==> src/rtl/mult_arbiter.sv <==
// mult_arbiter: one shared unsigned multiplier serving NUM_REQ requesters.
// Arbitration is round-robin. The result goes into a single registered slot
// that is drained through a valid/ready handshake.
//
// Handshake semantics, identical on both sides: a transfer happens at a
// rising edge exactly when valid and ready are both high. The source holds
// valid and its payload stable until that edge. Ready may depend
// combinationally on valid (req_ready depends on req_valid and rsp_ready).

// Combinational WIDTH x WIDTH -> 2*WIDTH unsigned multiplier.
module multiply #(
    parameter int WIDTH = 8
) (
    input  logic [WIDTH-1:0]   a,
    input  logic [WIDTH-1:0]   b,
    output logic [2*WIDTH-1:0] p
);
    // Zero-extend both operands so that the full product is kept.
    assign p = (2*WIDTH)'(a) * (2*WIDTH)'(b);
endmodule

module mult_arbiter #(
    parameter int NUM_REQ = 4,
    parameter int WIDTH   = 8
) (
    input  logic                       clk,
    input  logic                       rst_n,
    input  logic [NUM_REQ-1:0]         req_valid,
    input  logic [NUM_REQ*WIDTH-1:0]   req_a,
    input  logic [NUM_REQ*WIDTH-1:0]   req_b,
    output logic [NUM_REQ-1:0]         req_ready,
    output logic                       rsp_valid,
    input  logic                       rsp_ready,
    output logic [2*WIDTH-1:0]         rsp_c,
    output logic [$clog2(NUM_REQ)-1:0] rsp_id,
    output logic [15:0]                ops_done
);
    localparam int ID_W = $clog2(NUM_REQ);

    // Result-slot FSM. The state is visible in waves and to bound checkers
    // as the signal "state".
    typedef enum logic {
        EMPTY = 1'b0,
        FULL  = 1'b1
    } state_t;

    state_t          state;
    state_t          state_nxt;
    logic [ID_W-1:0] rr_ptr;
    logic [ID_W-1:0] winner;
    logic [ID_W-1:0] ptr_after_win;
    logic            any_valid;
    logic            can_issue;
    logic            transfer;
    logic [WIDTH-1:0]   sel_a;
    logic [WIDTH-1:0]   sel_b;
    logic [2*WIDTH-1:0] product;

    // The slot can accept a new result when it is empty or is being drained
    // in this same cycle.
    assign can_issue = (state == EMPTY) | rsp_ready;
    assign transfer  = can_issue & any_valid;

    // Round-robin search: pick the first valid requester at or after rr_ptr.
    always_comb begin : arb_search
        int idx;
        idx       = 0;
        winner    = '0;
        any_valid = 1'b0;
        for (int k = 0; k < NUM_REQ; k++) begin
            idx = int'(rr_ptr) + k;
            if (idx >= NUM_REQ) begin
                idx = idx - NUM_REQ;
            end
            if (!any_valid && req_valid[idx]) begin
                any_valid = 1'b1;
                winner    = ID_W'(idx);
            end
        end
    end

    assign ptr_after_win = (winner == ID_W'(NUM_REQ - 1)) ? '0 : winner + 1'b1;

    // Operand mux feeds the single multiplier instance.
    assign sel_a = req_a[winner*WIDTH +: WIDTH];
    assign sel_b = req_b[winner*WIDTH +: WIDTH];

    multiply #(.WIDTH(WIDTH)) u_multiply (
        .a (sel_a),
        .b (sel_b),
        .p (product)
    );

    // FSM state register.
    always_ff @(posedge clk or negedge rst_n) begin
        if (!rst_n) begin
            state <= EMPTY;
        end else begin
            state <= state_nxt;
        end
    end

    // FSM next state: fill on a grant, empty on a drain with no new grant.
    always_comb begin
        state_nxt = state;
        case (state)
            EMPTY: if (any_valid) state_nxt = FULL;
            FULL:  if (rsp_ready) state_nxt = any_valid ? FULL : EMPTY;
            default: state_nxt = EMPTY;
        endcase
    end

    // FSM outputs: one-hot grant and the slot-occupied flag.
    always_comb begin
        req_ready = '0;
        if (transfer) begin
            req_ready[winner] = 1'b1;
        end
        rsp_valid = (state == FULL);
    end

    // Result slot and priority pointer. Both change only on a request transfer.
    always_ff @(posedge clk or negedge rst_n) begin
        if (!rst_n) begin
            rsp_c  <= '0;
            rsp_id <= '0;
            rr_ptr <= '0;
        end else if (transfer) begin
            rsp_c  <= product;
            rsp_id <= winner;
            rr_ptr <= ptr_after_win;
        end
    end

    // Count results accepted by the consumer; wraps naturally at 16 bits.
    always_ff @(posedge clk or negedge rst_n) begin
        if (!rst_n) begin
            ops_done <= '0;
        end else if (rsp_valid && rsp_ready) begin
            ops_done <= ops_done + 16'd1;
        end
    end

endmodule
==> config.mk <==
export PLATFORM = ihp-sg13g2
export DESIGN_NAME = mult_arbiter
export DESIGN_NICKNAME = d
export VERILOG_FILES = /design/src/rtl/mult_arbiter.sv
export SDC_FILE = /design/constraint.sdc
export NUM_CORES = 1
export LEC_CHECK = 0
export BUFFER_PORTS_ARGS = -buffer_cell sg13g2_buf_2
export CORE_UTILIZATION = 55
export CTS_CLUSTER_SIZE = 5
export DETAILED_ROUTE_END_ITERATION = 16
export GPL_TIMING_DRIVEN = 0
export PLACE_DENSITY = 0.78
export SKIP_CTS_REPAIR_TIMING = 1
export SLEW_MARGIN = 20
export SYNTH_ARGS = -nofsm -noshare
export SYNTH_HDL_FRONTEND = slang
export SYNTH_SLANG_ARGS = --single-unit
==> constraint.sdc <==
create_clock -name clk -period 10 [get_ports clk]
set_input_delay 1.5 -clock clk [delete_from_list [all_inputs] [get_ports clk]]
set_output_delay 1.5 -clock clk [all_outputs]
set_load 0.01 [all_outputs]
== After elaboration in Yosys (flattened, before gate mapping) ==
Cells that the tools add are included.

* Reduce and logical (&&, ||, !) cells: 8
* Order comparisons: 10
* Multiplexer cells: 31
* Equal/unequal tests: 1
* Add/sub/neg operators: 9
* Bitwise operators: 3
* Multipliers: 1
* Shift operators: 2

{| class="wikitable"
|+ Operators by type and width
! operator !! count
|-
| $lt A32 B4 Y1 const B || 4
|-
| $mux W32 || 4
|-
| $shiftx A32 B6 Y8 || 2
|-
| $add A16 B1 Y16 const B || 1
|-
| $mul A8 B8 Y16 || 1
|-
| $mux W1 || 15
|-
| $sub A3 B3 Y4 const B || 3
|-
| $mux W2 || 5
|-
| $ge A3 B3 Y1 const B || 3
|-
| $bmux W1 S2 || 4
|-
| $add A2 B2 Y3 const B || 2
|-
| $logic_and A1 B1 Y1 || 5
|-
| $mux W4 || 1
|-
| $sub A2 B3 Y4 const B || 1
|-
| $add A2 B1 Y3 const B || 1
|-
| $ge A2 B3 Y1 const B || 1
|-
| $logic_not A1 Y1 || 3
|-
| $lt A2 B3 Y1 const B || 1
|-
| $add A2 B1 Y2 const B || 1
|-
| $demux W1 S2 || 1
|-
| $eq A2 B2 Y1 const B || 1
|-
| $ge A2 B1 Y1 const B || 1
|-
| $pmux W1 S2 || 1
|-
| $and A1 B1 Y1 || 1
|-
| 2 further kinds || 2
|}

* Word-level logic and storage cells: 70
* Flip-flop bits (word level): 37
* Input port bits: 71

== Depth between registers and ports, before layout ==
* Depth after elaboration: 20
* Depth in mapped cells: 25
* Mapped depth without buffers: 18

== Cells and area by module ==
Synthesis repeated with hierarchy kept, for this count alone.

* Cell total of the unflattened synthesis: 644
* Area, all modules: 8757.3 µm²

{| class="wikitable"
|+ By module, submodules not included
! module !! area each (µm²) !! sequential area each (µm²) !! cells an instance !! instances
|-
| multiply || 5222.9 || 0.0 || 498 || 1
|-
| mult_arbiter || 3534.5 || 1812.6 || 146 || 1
|}

== Worst setup path after synthesis ==
OpenSTA, ideal clock, no wires.

* Path type: input -> register
* Start: in req_valid[2]
* End: reg rsp_c[11]
* Slack: 5.774 ns
* Library setup time: 0.128 ns
* Required time: 9.872 ns
* Cell stages on the path: 23
* Path buffers: 5
* Arrival time: 4.098 ns
* Cells stage by stage: nor2b_1 > a221oi_1 > buf_4 > nor2_2 > buf_8 > buf_16 > mux4_1 > buf_2 > buf_2 > nand2_1 > xnor2_1 > xnor2_1 > xnor2_1 > a21oi_1 > a21oi_1 > nor3_1 > o21ai_1 > a221oi_1 > nor2b_1 > o21ai_1 > a21oi_1 > xnor2_1 > o21ai_1

* Word-level cells in the longest chain between the ends: 15

{| class="wikitable"
|+ Ends and longest elaborated chain
! element !! line !! RTL
|-
| start: declaration || 28 || <nowiki>input logic [NUM_REQ-1:0] req_valid,</nowiki>
|-
| $bmux W1 S2 || 75 || <nowiki>if (!any_valid && req_valid[idx]) begin</nowiki>
|-
| $mux W1 (implied by the code) (2 in a row) || 75 ||
|-
| $mux W1 || 75 ||
|-
| $logic_not A1 Y1 || 75 ||
|-
| $logic_and A1 B1 Y1 || 75 ||
|-
| $mux W1 || 75 ||
|-
| $logic_not A1 Y1 || 75 ||
|-
| $logic_and A1 B1 Y1 || 75 ||
|-
| $mux W1 || 75 ||
|-
| $logic_not A1 Y1 || 75 ||
|-
| $logic_and A1 B1 Y1 || 75 ||
|-
| $mux W2 || 75 ||
|-
| $shiftx A32 B6 Y8 (on tied branches) || 85, 86 ||
|-
| $mul A8 B8 Y16 || 19 || <nowiki>assign p = (2*WIDTH)'(a) * (2*WIDTH)'(b);</nowiki>
|-
| end signal: assignment || 129 || <nowiki>rsp_c <= product;</nowiki>
|-
| end: declaration || 34 || <nowiki>output logic [2*WIDTH-1:0] rsp_c,</nowiki>
|}

Parallel ways exist; a longest one is shown, timed or not. The select of a mux whose other input is x is not followed.
A chain may end at the register's enable or synchronous reset.

== Final worst setup path ==
Same ends and word-level chain as after synthesis.

==> key figures <==
STA
  • Final Hold Viols: 0
  • Final WS setup: around 4.5 ns
  • Max-fanout violation count: 0
  • Slew margin rel.: 0.850
  • Worst-margin pin slew: 0.376 ns
  • Final Slew Violations: 0
  • RSZ-0062 raised after global routing: false
  • Crit path time final: 5.53 ns
  • F_max: 181 MHz
  • Final setup violating endpoints: 0
  • Setup Skew: about 0.0051 ns
  • Period utilization: 0.553
  • Setup TNS: 0 ns

Floorplanning
  • Number of well taps: 0
  • Initial core utilization: 0.560
  • Die X: ~170 um
  • Die H: roughly 170 um
  • Core ar.: 16700 um^2
  • Number of cell rows: 34
  • Die area: roughly 27000 um^2
  • Io pins: 110

Critical path
  • R2R depth: 28
  • R2r endpoint: rsp_c[11]
  • CP startpoint: req_valid[2]
  • CP max stage cell: a221oi_1
  • R2R Path Start: rr_ptr[1]
  • CP Launch Type: primary input
  • WP data arrival: about 5.6 ns
  • Crit-path max FO: 8
  • Reg2reg setup slack: 5.62 ns
  • Critical path type: in2reg
  • Delay of the slowest critical-path stage: 0.35 ns
  • Critical path required time: approximately 10 ns
  • Crit. End Element: register

Routing
  • Vias: around 5500
  • DR iter-0 viols: 344
  • DRT Pass-1 Iters: 4
  • Remaining antenna violation count: 0
  • DR WL/cell: approximately 25 um
  • Routed WL: 21800 um
  • Routed vias/inst: 6.40
  • DRC Markers: 0

Logic synthesis
  • Top-area cell type share of the netlist area: 0.194
  • Most frequent cell after synthesis: nand2_1
  • Mapped Area: just over 9000 um^2
  • Synth Instances: between 600 and 700
  • FF+latch count, synth: 37
  • Syn avg cell area: between 10 and 15 um^2
  • Seq/Total Area, Yosys: 0.194
  • Top post-synthesis cells by area: dfrbpq_1 (19%), xnor2_1 (12%), mux4_1 (11%), nand2_1 (8.3%), o21ai_1 (5.8%)
  • Syn Nets: ~770
  • Main flop type after synthesis: dfrbpq_1
  • Area leader, netlist: dfrbpq_1
  • Synthesis Warnings: 1
  • Top cells by count, synth: nand2_1 (107), xnor2_1 (76), o21ai_1 (60)
  • Post-synth cell types: 35

Global routing
  • Vias in the first global route: between 5000 and 6000
  • All-Layer GR Usage: 0.108
  • Pin count of the biggest net entering global routing: 9
  • Initial antenna violation count: 0
  • First-pass GRT wire length: about 34000 um
  • Total gr overflow: 0

Min path
  • Hold Startpoint: ops_done[15]
  • Worst min path class: reg2reg
  • Worst Hold Depth: 1
  • Hold EP: ops_done[15]

Cells and area
  • Proportion of layout cells with a drive suffix above 1: 0.188
  • Fill cell count: 918
  • Final net count: between 900 and 1000
  • Layout area overhead: 15.2%
  • N_diodes: 0

Clocking
  • CTS tree: built
  • Max Root-Sink Buffers: 2
  • Clk pin slew, worst setup/hold paths: roughly 0.04 ns
  • Root Buffer: buf_4
  • Total CTS buffers: 9
  • Worst-Skew Late Latency: approximately 0.23 ns
  • Clock sink count: 37
  • # H-tree levels: 3

Place
  • Post-DP HPWL: 18700 um
  • Final Wtd Congestion: 0.604
  • Port bufs: between 100 and 150
  • Pre-CTS setup slack: 4.26 ns

Run
  • Max-cap check violation count: 0

Status
  • Outcome: complete, no violations
## layout by cell type, fill, tap and decap left out
cell | Yosys | layout
buf_2 | 15 | 124
nand2_1 | 107 | 107
xnor2_1 | 76 | 76
o21ai_1 | 60 | 60
buf_1 | 14 | 53
inv_1 | 49 | 52
a21oi_1 | 37 | 37
dfrbpq_1 | 37 | 37
nor2_1 | 35 | 35
xor2_1 | 31 | 31
mux4_1 | 26 | 26
a21o_1 | 22 | 22
and2_1 | 22 | 22
buf_4 | 12 | 21
nand3_1 | 21 | 21
a221oi_1 | 17 | 17
a22oi_1 | 13 | 13
nor2b_1 | 11 | 11
mux2_1 | 11 | 11
nand4_1 | 11 | 11
nor3_1 | 10 | 10
or2_1 | 9 | 9
nand3b_1 | 9 | 9
nand2b_1 | 7 | 7
buf_8 | 6 | 6
and3_1 | 6 | 6
or3_1 | 5 | 5
nor4_1 | 4 | 4
and4_1 | 4 | 4
nand2_2 | 3 | 3
a21oi_2 | 3 | 3
nor3_2 | 2 | 2
nor2_2 | 1 | 1
buf_16 | 1 | 1
or4_1 | 1 | 1
## registers in the layout (all words and copies together) (netlist names)
signal and flops:
rsp_id 2, ops_done 16, rr_ptr 2, rsp_valid 1, rsp_c 16
## worst max-delay path by stage
stage	to	slack (ns)
after global placement	rsp_c[11]	5.18
after CTS	rsp_c[11]	4.50
final	rsp_c[11]	4.47
after floorplan	rsp_c[11]	5.77
after global routing	rsp_c[11]	4.14
after detailed placement	rsp_c[11]	4.26
## per-layer routing
metal	routed length (um)	track usage	vias up	part of all wire
Metal5	9	0	-	0.00041
Metal4	1370	0.00219	4	0.063
Metal3	9700	0.168	226	0.44
Metal2	10800	0.272	2482	0.49
Metal1	-	-	2782	-
## layout make-up
cell class | instances | area (um^2) | area share
flip-flops and latches | 37 | 1810 | 0.169
clock inverters | 3 | 16.3 | 0.00152
repair buffers | 148 | 1270 | 0.118
plain buffers | 48 | 599 | 0.0557
multi-input cells | 564 | 6660 | 0.619
inverters | 49 | 267 | 0.0248
clock buffers | 9 | 131 | 0.0121
## per-stage QoR
stage	cells	area, um^2	utilization	hold slack (ns)
2_1_floorplan	698	9340	-	0.286
3_3_place_gp	807	10300	0.620	0.271
3_5_place_dp	846	10600	0.637	0.273
4_1_cts	858	10800	0.646	0.286
5_1_grt	858	10800	0.646	0.298
6_report	858	10800	0.646	0.281
## worst max-delay path: cells and delay by family
family / cells / cell delay (ns)
AOI/OAI and AO/OA: 10 / 1.56
xor gates and xnor gates: 1 / 0.13
buffers and inverters: 10 / 1.50
muxes: 1 / 0.19
and+or+nand+nor: 6 / 0.71
## cells by family after synthesis
logic type / Yosys count / synth area share
xor+xnor: 107 / 0.166
simple gates: 268 / 0.249
compound gates: 152 / 0.170
flops: 37 / 0.194
buf+inv: 97 / 0.0927
mux: 37 / 0.128
Power is left out: the tool's default activity adds up to more than one toggle a clock period on the data nets, which glitch-free logic cannot reach.
